**config.mk**
```make
export PLATFORM = ihp-sg13g2
export DESIGN_NAME = hazard_ctrl
export DESIGN_NICKNAME = d
export VERILOG_FILES = /design/src/rtl/pipe_ctrl_pkg.sv /design/src/rtl/sat_counter.sv /design/src/rtl/hazard_ctrl.sv
export SDC_FILE = /design/constraint.sdc
export NUM_CORES = 1
export LEC_CHECK = 0
export CAP_MARGIN = 10
export CORE_AREA = 18 18 169 172
export CTS_BUF_LIST = sg13g2_buf_8
export CTS_CLUSTER_DIAMETER = 150
export CTS_CLUSTER_SIZE = 5
export DETAILED_ROUTE_END_ITERATION = 6
export DIE_AREA = 0 0 187 190
export DONT_BUFFER_PORTS = 1
export PLACE_DENSITY = 0.57
export SLEW_MARGIN = 30
export SYNTH_ARGS = -nofsm -noshare
export SYNTH_HDL_FRONTEND = slang
export SYNTH_SLANG_ARGS = --single-unit
```
**constraint.sdc**
```tcl
create_clock -name clk_i -period 1.79 [get_ports clk_i]
set_clock_uncertainty 0.1 [all_clocks]
set_input_delay 0.2685 -clock clk_i [delete_from_list [all_inputs] [get_ports clk_i]]
set_output_delay 0.2685 -clock clk_i [all_outputs]
set_load 0.02 [all_outputs]
```
**src/rtl/pipe_ctrl_pkg.sv**
```systemverilog
// Shared types for the pipeline hazard controller: FSM state encoding and writeback selects.
// No logic; no latency; no backpressure.
// Consumers import the whole package.
package pipe_ctrl_pkg;

  typedef enum logic [1:0] {
    RUN      = 2'd0,
    MEM_WAIT = 2'd1,
    ERR      = 2'd2
  } state_e;

  localparam logic [1:0] WB_ALU = 2'b00;
  localparam logic [1:0] WB_MEM = 2'b01;
  localparam logic [1:0] WB_PC4 = 2'b10;

endpackage

```
**src/rtl/sat_counter.sv**
```systemverilog
// Saturating up-counter with synchronous clear.
// One-cycle update latency; clear wins over increment.
// No backpressure; sticks at all-ones.
module sat_counter #(
  parameter int W = 32
) (
  input  logic         clk_i,
  input  logic         clr,
  input  logic         inc,
  output logic [W-1:0] cnt
);

  always_ff @(posedge clk_i) begin
    if (clr) begin
      cnt <= '0;
    end else if (inc && (cnt != '1)) begin
      cnt <= cnt + 1'b1;
    end
  end

endmodule

```
**src/rtl/hazard_ctrl.sv**
```systemverilog
// Pipeline hazard controller: load-use stall, branch flush, memory-wait stall with timeout.
// Enables/flushes are combinational (zero latency); counters and state update one cycle later.
// A pending memory access freezes the whole pipe until ack; timeout locks into ERR until reset.
module hazard_ctrl
  import pipe_ctrl_pkg::*;
#(
  parameter int TIMEOUT = 255,
  parameter int CNT_W   = 32
) (
  input  logic             clk_i,
  input  logic             rst_i,
  input  logic [4:0]       rs1_addr_ID,
  input  logic [4:0]       rs2_addr_ID,
  input  logic             rs1_used_ID,
  input  logic             rs2_used_ID,
  input  logic [4:0]       rd_addr_EX,
  input  logic             RegWEn_EX,
  input  logic [1:0]       WBSel_EX,
  input  logic             PCSel_EX,
  input  logic             mem_req_MEM,
  input  logic             mem_ack_i,
  output logic             pc_en_o,
  output logic             en_IF_ID_o,
  output logic             flush_IF_ID_o,
  output logic             en_ID_EX_o,
  output logic             flush_ID_EX_o,
  output logic             en_EX_MEM_o,
  output logic [CNT_W-1:0] stall_cnt_o,
  output logic [CNT_W-1:0] flush_cnt_o,
  output logic             err_o,
  output logic [1:0]       state_o
);

  localparam int WAIT_W = ($clog2(TIMEOUT + 1) < 1) ? 1 : $clog2(TIMEOUT + 1);
  // wait_cnt counts stalled cycles already taken; the TIMEOUT-th one is the last allowed.
  localparam logic [WAIT_W-1:0] WAIT_LAST = WAIT_W'(TIMEOUT - 1);

  state_e            state, state_nxt;
  logic [WAIT_W-1:0] wait_cnt, wait_cnt_nxt;
  logic              load_use, mem_stall, flush_rule;
  logic              stall_inc, flush_inc;

  assign load_use  = RegWEn_EX && (WBSel_EX == WB_MEM) && (rd_addr_EX != 5'd0) &&
                     ((rs1_used_ID && (rs1_addr_ID == rd_addr_EX)) ||
                      (rs2_used_ID && (rs2_addr_ID == rd_addr_EX)));
  assign mem_stall = mem_req_MEM && !mem_ack_i;

  always_ff @(posedge clk_i) begin
    if (rst_i) begin
      state    <= RUN;
      wait_cnt <= '0;
    end else begin
      state    <= state_nxt;
      wait_cnt <= wait_cnt_nxt;
    end
  end

  always_comb begin
    state_nxt    = state;
    wait_cnt_nxt = wait_cnt;
    case (state)
      RUN: begin
        wait_cnt_nxt = '0;
        if (mem_stall) begin
          state_nxt    = MEM_WAIT;
          wait_cnt_nxt = WAIT_W'(1);
        end
      end
      MEM_WAIT: begin
        if (!mem_stall) begin
          state_nxt    = RUN;
          wait_cnt_nxt = '0;
        end else if (wait_cnt >= WAIT_LAST) begin
          state_nxt = ERR;
        end else begin
          wait_cnt_nxt = wait_cnt + 1'b1;
        end
      end
      ERR:     state_nxt = ERR;
      default: state_nxt = RUN;
    endcase
  end

  // Reset forces RUN behaviour even while the state register still reads ERR.
  always_comb begin
    pc_en_o       = 1'b1;
    en_IF_ID_o    = 1'b1;
    flush_IF_ID_o = 1'b0;
    en_ID_EX_o    = 1'b1;
    flush_ID_EX_o = 1'b0;
    en_EX_MEM_o   = 1'b1;
    flush_rule    = 1'b0;
    if (!rst_i && (state == ERR)) begin
      pc_en_o       = 1'b0;
      en_IF_ID_o    = 1'b0;
      en_ID_EX_o    = 1'b0;
      en_EX_MEM_o   = 1'b0;
      flush_IF_ID_o = 1'b1;
      flush_ID_EX_o = 1'b1;
    end else if (mem_stall) begin
      pc_en_o     = 1'b0;
      en_IF_ID_o  = 1'b0;
      en_ID_EX_o  = 1'b0;
      en_EX_MEM_o = 1'b0;
    end else if (PCSel_EX) begin
      flush_IF_ID_o = 1'b1;
      flush_ID_EX_o = 1'b1;
      flush_rule    = 1'b1;
    end else if (load_use) begin
      pc_en_o       = 1'b0;
      en_IF_ID_o    = 1'b0;
      flush_ID_EX_o = 1'b1;
    end
  end

  assign stall_inc = (state != ERR) && !pc_en_o;
  assign flush_inc = (state != ERR) && flush_rule;
  assign err_o     = (state == ERR);
  assign state_o   = state;

  sat_counter #(.W(CNT_W)) u_stall_cnt (
    .clk_i (clk_i),
    .clr   (rst_i),
    .inc   (stall_inc),
    .cnt   (stall_cnt_o)
  );

  sat_counter #(.W(CNT_W)) u_flush_cnt (
    .clk_i (clk_i),
    .clr   (rst_i),
    .inc   (flush_inc),
    .cnt   (flush_cnt_o)
  );

endmodule

```
Word level (Yosys, flattened, before mapping)
Index checks and enable logic that the tools add are counted.
- register bits: 74
- bits in latches: 0
- memories kept: 0
- bits in writable memories: 0
- word-level logic and storage cells: 61
- bits in read-only memories: 0
- output and inout bits: 73
- add/subtract/negate cells: 3
- magnitude comparators: 1
- reduce and logical (&&, ||, !) cells: 20
- bitwise gates (word level): 0
- equal/unequal tests: 11
- multiplexer cells: 22
- divide/modulo/power cells: 0
- multipliers: 0
- shifts and indexed selects: 0
- operators with widths (cell ; count):
    adder 32 x 1 -> 32 bit, second input constant ; 2
    inequality test 32 bit, second input constant ; 2
    2-to-1 mux 8 bit ; 2
    case mux 8 bit (2 select lines) ; 1
    2-to-1 mux 1 bit ; 15
    logical AND 1 bit ; 11
    == test 5 bit ; 2
    adder 8 x 1 -> 8 bit, second input constant ; 1
    >= comparator 8 bit, second input constant ; 1
    2-to-1 mux 2 bit ; 3
    inequality test 3 bit, second input constant ; 2
    case mux 2 bit (3 select lines) ; 1
    nonzero test 5 bit ; 1
    == test 2 x 1 -> 1 bit, second input constant ; 2
    inequality test 2 bit, second input constant ; 2
    AND reduction 2 bit ; 2
    zero test 1 bit ; 3
    == test 2 bit, second input constant ; 1
    zero test 2 bit ; 1
    nonzero test 2 bit ; 1
    logical OR 1 bit ; 1

Depth between registers and ports, before layout
Gate-level depths: netlist of run 1.
- word-level depth: 11
- depth in mapped cells: 10
- gate-level depth less buffers: 6

Cells and area by module
Synthesis of run 1 repeated with hierarchy kept, for this count alone.
- cell total of the unflattened synthesis: 478
- area, all modules: 7636.8 um^2
- modules (own cells, without submodules) (module ; area each (um^2) ; times used ; cells each ; seq. area each (um^2)):
    sat_counter ; 3169.8 ; 2 ; 193 ; 1567.6
    hazard_ctrl ; 1297.3 ; 1 ; 92 ; 489.9

Worst setup path before layout of run 1
OpenSTA, ideal clock, no wires.
- kind: register to register
- from: reg u_stall_cnt.cnt[16]
- to: reg u_stall_cnt.cnt[13]
- clock period less this slack: 1577 ps
- arrival time: 1359 ps
- cell stages (with the launch flop): 10
- path buffers: 3
- slack: 213 ps
- required time: 1572 ps
- cell sequence: dfrbpq_1 > and4_1 > buf_4 > and4_1 > buf_4 > nand4_1 > and3_1 > buf_4 > and4_1 > mux2_1
- longest elaborated chain between the ends: 2
- RTL lines (item ; line ; text):
    start, declared ; sat_counter.sv:10 ; output logic [W-1:0] cnt
    start signal, assigned ; sat_counter.sv:17 ; cnt <= cnt + 1'b1;
    inequality test 32 bit ; sat_counter.sv:16 ; end else if (inc && (cnt != '1)) begin
    logical AND 1 bit ; sat_counter.sv:16 ;
No other way between the ends.
A chain may end at the register's enable or synchronous reset.

Worst setup path in the final report of run 1
- from: reg u_stall_cnt.cnt[2]
- to: reg u_stall_cnt.cnt[21]
- longest elaborated chain between the ends: 2
- RTL lines (item):
    parallel branches: the longest is 2 deep, another holds adder 32 x 1 -> 32 bit
Parallel ways; which one is timed is not known.

==> impl_metrics.tcl, run 1 <==
set metrics [dict create \
    status "finished, violations left" \
    violations "max-fanout violations" \
    crit_path_end_kind "register" \
    cts_inserted_buffers 17 \
    finalNetCount 636 \
    critPathBufInv 1 \
    period_minus_slack_ns 1.605 \
    drv_cap 0 \
    r2r_slack_ns 0.18 \
    gp_congestion 0.6035 \
    final_cell_area_sq_mm 0.008985 \
    area_growth_pct 14.58 \
    antenna_found_initial 0 \
    ctsResizeCount 0 \
    min_to "state_o[1]" \
    reg2reg_depth 7 \
    postCtsHoldBufs 0 \
    place_inst 592 \
    crit_path_frequent_cell "and4_2" \
    antenna_left 0 \
    crit_family "simple AND/OR/NAND/NOR gates" \
    criticalPathCategory "register to register" \
    cpPeakStageDelay_ns 0.22 \
    fill_cells 1461 \
    drcViolationCount 0 \
    rsz0062_at_grt "no" \
    cts_sinks 74 \
    worst_hold_startpoint "rst_i" \
    synthCells 482 \
    fin_cells 615 \
    yosysSeqAreaShare_pct 46.23 \
    die_h_microns 190 \
    setup_tns_ns 0 \
    grt_start_max_net_pins 92 \
    port_buffers 0 \
    cts_root_buf "buf_8" \
    clock.fmax_mhz 622.9 \
    final_cell_mix "dfrbpq_1 (74), tiehi (74), nor2_1 (69)" \
    critPathMaxFanout 6 \
    drive_gt1_share_pct 4.228 \
    gr-usage-all-layers_pct 5.835 \
    worst_pin_slew_ns 0.3664 \
    grt_pass1_wl_mm 23.62 \
    rr_endpoint "u_stall_cnt.cnt[21]" \
    wl_per_cell_microns 24.35 \
    ys_seq_elements 74 \
    tapCellCount 0 \
    cts_setup_buffers 0 \
    drv_fanout 1 \
    ios 98 \
    ir_drop_v 0.002456 \
    regToRegStartpoint "u_stall_cnt.cnt[2]" \
    holdCritPathClass "primary input to register" \
    slew_violations 0 \
    p_per_area_mw_per_mm2 391.2 \
    critPathLaunch "u_stall_cnt.cnt[2]" \
    relSlewSlack_pct 85.39 \
    first_iter_violations 162 \
    clockBufferDepth 2 \
    start_kind "register" \
    total_power_uw 3515 \
    p_leak_uw 0.8879 \
    overflow 0 \
    avgSynthCellArea_sq_um 16.27 \
    via_per_inst 5.595 \
    diodes 0 \
    grt_pass1_vias 3621 \
    insertion_delay_ns 0.23 \
    ys_types 33 \
    clk_pin_slew_ns 0.03 \
    die_x_microns 187 \
    dr.pass1.iters 4 \
    fin_crit_sh_pct 89.69 \
    routed_wl_mm 14.98 \
    dpl.hpwl_mm 11.48 \
    fp.coreArea_sq_mm 0.02279 \
    min_path_cells 1 \
    crit_arrival_ns 1.62 \
    dr_total_vias 3441 \
    die_area_sq_mm 0.03553 \
    setup_violations 0 \
    num_rows 40 \
    cts_tree "done" \
    required_ns 1.80 \
    critPathSlowestCell "and4_2" \
    hold_violations 0 \
    placed_cell_area_sq_mm 0.008551 \
    htree_levels 4 \
    syn_area_sq_mm 0.007842 \
    start_util_pct 34.41 \
    yosysWarnings 1 \
    path_cells "and4_2 -> and4_2 -> nand3_1 -> nor2_2 -> buf_2 -> nand4_1 -> mux2_1" \
]
## area by class of cell
class	count	area (sq um)	share of cell area, %
Clock buffer	17	401.0	4.463
Clock inverter	6	32.66	0.3635
Inverter	23	125.2	1.393
Multi-Input combinational cell	355	3779	42.06
Sequential cell	74	3625	40.35
Tie cell	74	537.1	5.977
Timing Repair Buffer	66	484.4	5.392
## cells by family (layout without fill, tap and decap cells)
kind of cell	count (synthesis)	after routing	share of synthesized area (%)
buffers and inverters	52	112	5.484
AO/OA/AOI/OAI	32	32	4.303
flip-flops	74	74	46.23
AND/OR/NAND/NOR	257	257	30.70
other	1	74	0.09255
XOR/XNOR	45	45	8.330
multiplexers	21	21	4.859
## stage by stage
| stage | hold WS (ns) | util, % | setup WS, ns |
|---|---|---|---|
| floorplan | 0.1950 | - | 0.2127 |
| global placement | 0.2055 | 37.52 | 0.1467 |
| detailed placement | 0.2138 | 37.52 | 0.1144 |
| CTS | 0.008542 | 39.43 | 0.1623 |
| global route | 0.02654 | 39.43 | 0.04078 |
| finish | 0.003717 | 39.43 | 0.1845 |
## worst max-delay path by stage
| stage | to | slack [ns] | depth (start not counted) |
|---|---|---|---|
| 4_1_cts | u_stall_cnt.cnt[17] | 0.16 | 7 |
| 5_1_grt | u_stall_cnt.cnt[21] | 0.04 | 7 |
| 2_1_floorplan | u_stall_cnt.cnt[13] | 0.21 | 9 |
| 6_report | u_stall_cnt.cnt[21] | 0.18 | 7 |
| 3_3_place_gp | u_stall_cnt.cnt[17] | 0.15 | 8 |
| 3_5_place_dp | u_stall_cnt.cnt[9] | 0.11 | 9 |
## power breakdown
group / switching (uW) / internal [uW]
sequential: 2.48 / 2250
clock: 469 / 701
combinational: 63.7 / 30.9
total: 535 / 2980
## cells in the mapped netlist
cell type  count  area share (%)
a21o_1        11             1.8
a21oi_1       17             2.0
a221oi_1       1            0.19
a22oi_1        1            0.14
and2_1        16             1.9
and3_1         6            0.97
and4_1        15             2.8
and4_2         2            0.42
buf_1         18             1.7
buf_2          4            0.46
buf_4          3            0.56
buf_8          4             1.2
dfrbpq_1      74              46
inv_1         23             1.6
mux2_1        21             4.9
nand2_1       16             1.5
nand2b_1       7            0.81
nand3_1       34             3.9
nand3b_1       7             1.1
nand4_1       20             2.8
nor2_1        69             6.4
nor2_2         1            0.14
nor2b_1       30             3.5
nor3_1        17             2.0
nor3_2         2            0.42
nor4_1        10             1.4
nor4_2         1            0.28
o21ai_1        2            0.23
or2_1          3            0.35
or3_1          1            0.16
tiehi          1           0.093
xnor2_1       21             3.9
xor2_1        24             4.4
## registers in the layout, summed over array words and instances (netlist names)
register         count
wait_cnt             8
u_flush_cnt.cnt     32
state_o              2
u_stall_cnt.cnt     32
## routing by layer
layer / wire (microns) / track usage, %
Metal3: 6648 / 9.420
Metal2: 8146 / 14.36
Metal4: 180 / 0.01230
Metal5: 0 / 0
(Power assumes the default switching activity.)
==> run 2, diff against run 1 <==
--- a/config.mk
+++ b/config.mk
@@ -13,7 +13,7 @@
 export DETAILED_ROUTE_END_ITERATION = 6
 export DIE_AREA = 0 0 187 190
 export DONT_BUFFER_PORTS = 1
-export PLACE_DENSITY = 0.57
+export PLACE_DENSITY = 0.58
 export SLEW_MARGIN = 30
 export SYNTH_ARGS = -nofsm -noshare
 export SYNTH_HDL_FRONTEND = slang
==> constraint.sdc (replaced) <==
create_clock -name clk_i -period 1.46 [get_ports clk_i]
set_clock_uncertainty 0.1 [all_clocks]
set_input_delay 0.219 -clock clk_i [delete_from_list [all_inputs] [get_ports clk_i]]
set_output_delay 0.219 -clock clk_i [all_outputs]
set_load 0.02 [all_outputs]
==> run 2 against run 1 <==
  * The run ends with negative hold slack, max-fanout violations unresolved
  * Worst hold slack lost 0.037 ns
  * Sequential share of layout area shrank 2.7 points
  * Count of clock-buffer cells in the layout is the same
  * Register-to-register slack worse by 0.18 ns
  * Die area stayed put
  * Wire length grew 5.6%
  * Critical path depth increased by 1
  * Via count is 4.9% higher
  * Clock power grew 26%
  * Core utilization up 3.1 points
  * Design area rose by 7.8%
==> impl_metrics.tcl, run 2 (synthesis results as in run 1) <==
set metrics [dict create \
    wl_metal2_mm 8.752 \
    regToRegStartpoint "u_stall_cnt.cnt[2]" \
    dr.pass1.iters 4 \
    area_growth_pct 23.48 \
    hold-worst-slack_ns -0.03305 \
    holdCritPathClass "primary input to register" \
    hold_violations 25 \
    die_area_sq_mm 0.03553 \
    drv_cap 0 \
    final_cell_mix "buf_1 (94), tiehi (74), nor2_1 (65)" \
    clockBufferDepth 2 \
    wl_per_cell_microns 23.43 \
    gp_congestion 0.5905 \
    drcViolationCount 0 \
    antenna_found_initial 0 \
    slew_violations 0 \
    cpPeakStageDelay_ns 0.19 \
    worst_hold_startpoint "rst_i" \
    period_minus_slack_ns 1.452 \
    critPathBufInv 2 \
    die_x_microns 187 \
    required_ns 1.48 \
    p_leak_uw 0.8563 \
    start_util_pct 34.41 \
    grt_pass1_wl_mm 24.30 \
    p_per_area_mw_per_mm2 453.6 \
    start_kind "register" \
    cts_root_buf "buf_8" \
    critPathSlowestCell "and4_2" \
    top_regs "u_flush_cnt.cnt (32), u_stall_cnt.cnt (32), wait_cnt (8)" \
    grt_pass1_vias 3682 \
    crit_path_end_kind "register" \
    worst_pin_slew_ns 0.2805 \
    tapCellCount 0 \
    criticalPathCategory "register to register" \
    fp.coreArea_sq_mm 0.02279 \
    dp_slack_ns -0.06745 \
    violations "negative hold slack, max-fanout violations" \
    gr-usage-all-layers_pct 6.048 \
    cts_sinks 74 \
    drv_fanout 1 \
    final_common_cell "buf_1" \
    fin_ws_ns 0.008461 \
    routed_wl_mm 15.82 \
    dr_total_vias 3608 \
    htree_levels 4 \
    num_rows 40 \
    ios 98 \
    crit_path_frequent_cell "and4_2" \
    fin_crit_sh_pct 99.42 \
    overflow 0 \
    via_per_inst 5.345 \
    critPathMaxFanout 4 \
    rsz0062_at_grt "yes" \
    crit_family "simple AND/OR/NAND/NOR gates" \
    setup_violations 0 \
    first_iter_violations 149 \
    status "finished, violations left" \
    path_cells "and4_2 -> and4_2 -> nand3_1 -> buf_4 -> nor2_2 -> buf_2 -> nand4_1 -> mux2_1" \
    place_inst 629 \
    die_h_microns 190 \
    metal4_length_microns 218 \
    grt_start_max_net_pins 74 \
    critPathLaunch "u_stall_cnt.cnt[2]" \
    clk_pin_slew_ns 0.03 \
    dpl.hpwl_mm 11.82 \
    fill_cells 1421 \
    clock.fmax_mhz 688.9 \
    crit_arrival_ns 1.47 \
    port_buffers 0 \
    relSlewSlack_pct 88.81 \
    ir_drop_v 0.02427 \
    drive_gt1_share_pct 10.96 \
    cts_tree "done" \
    insertion_delay_ns 0.24 \
    cts_inserted_buffers 17 \
    diodes 0 \
    wl_metal3_mm 6.845 \
    finalNetCount 687 \
    total_power_uw 4392 \
    antenna_left 0 \
    fin_cells 675 \
]
-- run 2: changes by cell type in the layout (fill, tap and decap cells not counted), moves of 3 or more --
cell / change
nor2_1: -4
nor2_2: +4
buf_1: +31
buf_4: +3
buf_8: +8
inv_1: +9
dfrbpq_1: -13
buf_2: +8
nor4_2: +4
dfrbpq_2: +13
nor4_1: -4
-- run 2: final timing paths --
path | cells past startpoint | endpoint | slack, ns
min reg2reg | 2 | u_stall_cnt.cnt[29] | 0.22
min | 1 | u_stall_cnt.cnt[18] | -0.03
max | 8 | u_stall_cnt.cnt[17] | 0.008
max reg2reg | 8 | u_stall_cnt.cnt[17] | 0.008
-- run 2: what timing repair did --
action | in CTS | in global routing
hold endpoints to repair | 19 | 0
setup buffers | 1 | 9
hold buffers | 1 | 0
endpoints found under the setup margin | 17 | 70
resized for setup | 8 | 19
pin swaps | 4 | 22
-- run 2: report_power, final --
part | internal [uW] | switching, uW
Clock | 878 | 605
Sequential | 2760 | 2.88
Combinational | 57.5 | 89.2
Total | 3690 | 697
-- run 2: per-stage QoR --
stage               cell area (sq um)  util [%]  hold WS [ns]  setup TNS, ns
global placement                 8992     39.46        0.2097        -0.2693
floorplan                        8433         -        0.1950        -0.2268
detailed placement               8992     39.46        0.2137        -0.3046
finish                           9683     42.49      -0.03305              0
global route                     9683     42.49       0.02994        -0.8238
CTS                              9524     41.79      -0.02103              0
-- run 2: layout make-up --
| cell class | instances | area [sq um] | area share [%] |
|---|---|---|---|
| Timing Repair Buffer | 117 | 1031 | 10.64 |
| Clock inverter | 15 | 81.65 | 0.8432 |
| Multi-Input combinational cell | 355 | 3859 | 39.85 |
| Inverter | 23 | 125.2 | 1.293 |
| Clock buffer | 17 | 401.0 | 4.141 |
| Tie cell | 74 | 537.1 | 5.546 |
| Sequential cell | 74 | 3649 | 37.68 |
-- run 2: layer usage --
metal	part of all wire, %	vias to the layer above	track usage, %
Metal5	0	-	0
Metal3	43	41	9.510
Metal2	55	1559	15.12
Metal1	-	2008	-
Metal4	1.4	0	0.08613
-- run 2: worst register-to-register path: cells and delay by family, from the launching register on --
kind	cells	stage delay, ns
simple gates	5	0.67
buf+inv	2	0.21
flops	1	0.18
mux	1	0.16
==> run 3, diff against run 2 <==
--- a/config.mk
+++ b/config.mk
@@ -5,6 +5,7 @@
 export SDC_FILE = /design/constraint.sdc
 export NUM_CORES = 1
 export LEC_CHECK = 0
+export BUFFER_PORTS_ARGS = -buffer_cell sg13g2_buf_2
 export CAP_MARGIN = 10
 export CORE_AREA = 18 18 169 172
 export CTS_BUF_LIST = sg13g2_buf_8
@@ -12,8 +13,8 @@
 export CTS_CLUSTER_SIZE = 5
 export DETAILED_ROUTE_END_ITERATION = 6
 export DIE_AREA = 0 0 187 190
-export DONT_BUFFER_PORTS = 1
-export PLACE_DENSITY = 0.58
+export PLACE_DENSITY = 0.64
+export SETUP_SLACK_MARGIN = 0.02
 export SLEW_MARGIN = 30
 export SYNTH_ARGS = -nofsm -noshare
 export SYNTH_HDL_FRONTEND = slang
==> run 3 against run 2 <==
  * The flow finishes with violations (max-fanout violations)
  * Combinational power grew 41%
  * First-iteration DRC count grew 42%
  * Final cell count grew 14%
  * Critical path type unchanged
  * Global-route usage grew 0.23 points
  * Non-clock buffer count grew 97
  * Clock power is essentially flat
  * Core utilization grew 4.1 points
  * Critical path depth is the same
  * Total power grew 1.3%
  * Sequential power is essentially flat
  * Via count grew 8.7%
==> impl_metrics.tcl, run 3 (synthesis results as in run 1) <==
set metrics [dict create \
    required_ns 1.47 \
    p_seq_share_pct 62.1 \
    cts_sinks 74 \
    routed_wl_mm 16.20 \
    crit_path_frequent_cell "and4_1" \
    final_common_cell "buf_2" \
    critPathSlowestCell "and4_2" \
    port_buffers 97 \
    tapCellCount 0 \
    cpPeakStageDelay_ns 0.20 \
    p_sw_share_pct 16.36 \
    antenna_found_initial 0 \
    cts_inserted_buffers 17 \
    violations "max-fanout violations" \
    critPathMaxFanout 3 \
    ios 98 \
    start_util_pct 34.41 \
    clk_pin_slew_ns 0.03 \
    fin_cells 771 \
    drv_fanout 1 \
    fin_crit_sh_pct 97.73 \
    total_power_uw 4450 \
    grt_start_max_net_pins 17 \
    fp.coreArea_sq_mm 0.02279 \
    p_per_area_mw_per_mm2 419.2 \
    via_per_inst 5.088 \
    dpl.hpwl_mm 12.62 \
    slew_violations 0 \
    crit_path_end_kind "register" \
    ir_drop_v 0.01632 \
    r2r_slack_ns 0.03 \
    status "finished, violations left" \
    cts_tree "done" \
    overflow 0 \
    diodes 0 \
    drive_gt1_share_pct 23.74 \
    p_switching_uw 727.9 \
    power.share.clock_pct 33.2 \
    wl_per_cell_microns 21.01 \
    area_growth_pct 35.35 \
    grt_pass1_wl_mm 25.98 \
    fin_ws_ns 0.03311 \
    insertion_delay_ns 0.23 \
    dr_total_vias 3923 \
    drcViolationCount 0 \
    hold_violations 0 \
    gp_congestion 0.5961 \
    start_kind "register" \
    top_regs "u_flush_cnt.cnt (32), u_stall_cnt.cnt (32), wait_cnt (8)" \
    final_cell_mix "buf_2 (106), buf_1 (94), tiehi (74)" \
    htree_levels 4 \
    place_inst 717 \
    worst_pin_slew_ns 0.2602 \
    die_x_microns 187 \
    first_iter_violations 212 \
    grt_pass1_vias 4132 \
    setup_tns_ns 0 \
    postCtsHoldBufs 0 \
    holdCritPathClass "primary input to register" \
    criticalPathCategory "register to register" \
    finalNetCount 784 \
    num_rows 40 \
    crit_family "simple AND/OR/NAND/NOR gates" \
    clockBufferDepth 2 \
    gr-usage-all-layers_pct 6.279 \
    period_minus_slack_ns 1.427 \
    cts_root_buf "buf_8" \
    path_cells "and4_1 -> and4_2 -> buf_2 -> nand4_1 -> buf_1 -> and4_1 -> a21o_1 -> a21oi_2" \
    critPathBufInv 2 \
    antenna_left 0 \
    die_area_sq_mm 0.03553 \
    setup_violations 0 \
    rsz0062_at_grt "yes" \
    crit_arrival_ns 1.43 \
    relSlewSlack_pct 89.62 \
    clock.fmax_mhz 700.8 \
    dr.pass1.iters 4 \
    internal_power_uw 3721 \
    drv_cap 0 \
    dp_slack_ns -0.1173 \
    p_leak_uw 0.8061 \
    die_h_microns 190 \
    combPwrFrac_pct 4.7 \
]
[run 3: cell type report]
type / count / area (sq um)
Tie cell: 74 / 537.1
Timing Repair Buffer: 214 / 1920
Clock inverter: 14 / 76.20
Sequential cell: 74 / 3656
Fill cell: 1412 / 12170
Inverter: 23 / 125.2
Clock buffer: 17 / 401.0
Multi-Input combinational cell: 355 / 3899
[run 3: metrics by stage]
step | instance area, sq um | hold WS [ns] | util, %
floorplan | 8435 | 0.1950 | -
global placement | 9798 | 0.2062 | 42.99
detailed placement | 9798 | 0.2139 | 42.99
CTS | 10370 | 0.1521 | 45.49
global route | 10610 | 0.1879 | 46.58
finish | 10610 | 0.1854 | 46.58
[run 3: layer usage]
metal	vias up	wire length (microns)	share of wire [%]	GRT usage, %
Metal2	1696	9132	56	15.68
Metal4	0	168	1.0	0.01230
Metal1	2194	-	-	-
Metal5	-	0	0	0
Metal3	33	6895	43	9.956
[run 3: worst paths after layout]
kind / to / cells past startpoint / start
setup reg to reg: u_stall_cnt.cnt[5] / 8 / u_stall_cnt.cnt[7]
setup / recovery: u_stall_cnt.cnt[5] / 8 / u_stall_cnt.cnt[7]
hold reg to reg: u_flush_cnt.cnt[3] / 2 / u_flush_cnt.cnt[3]
hold / removal: u_stall_cnt.cnt[29] / 3 / rst_i
[run 3: repair_timing]
action                                  CTS  global route
endpoints found under the setup margin   40            57
setup buffers                             8            15
resized for setup                         5            27
pin swaps                                14            38
[run 3: power groups by stage]
stage                     combinational (uW)  clock [uW]  sequential, uW
after floorplan                          107           0            2800
after global placement                   189           0            2790
after detailed placement                 195           0            2790
after CTS                                196        1510            2760
after global routing                     233        1610            2760
final                                    208        1480            2760
[run 3: tightest hold or removal path: stages]
cell and delay (ns):
buf_2 0.10, buf_1 0.12, a221oi_1 0.04
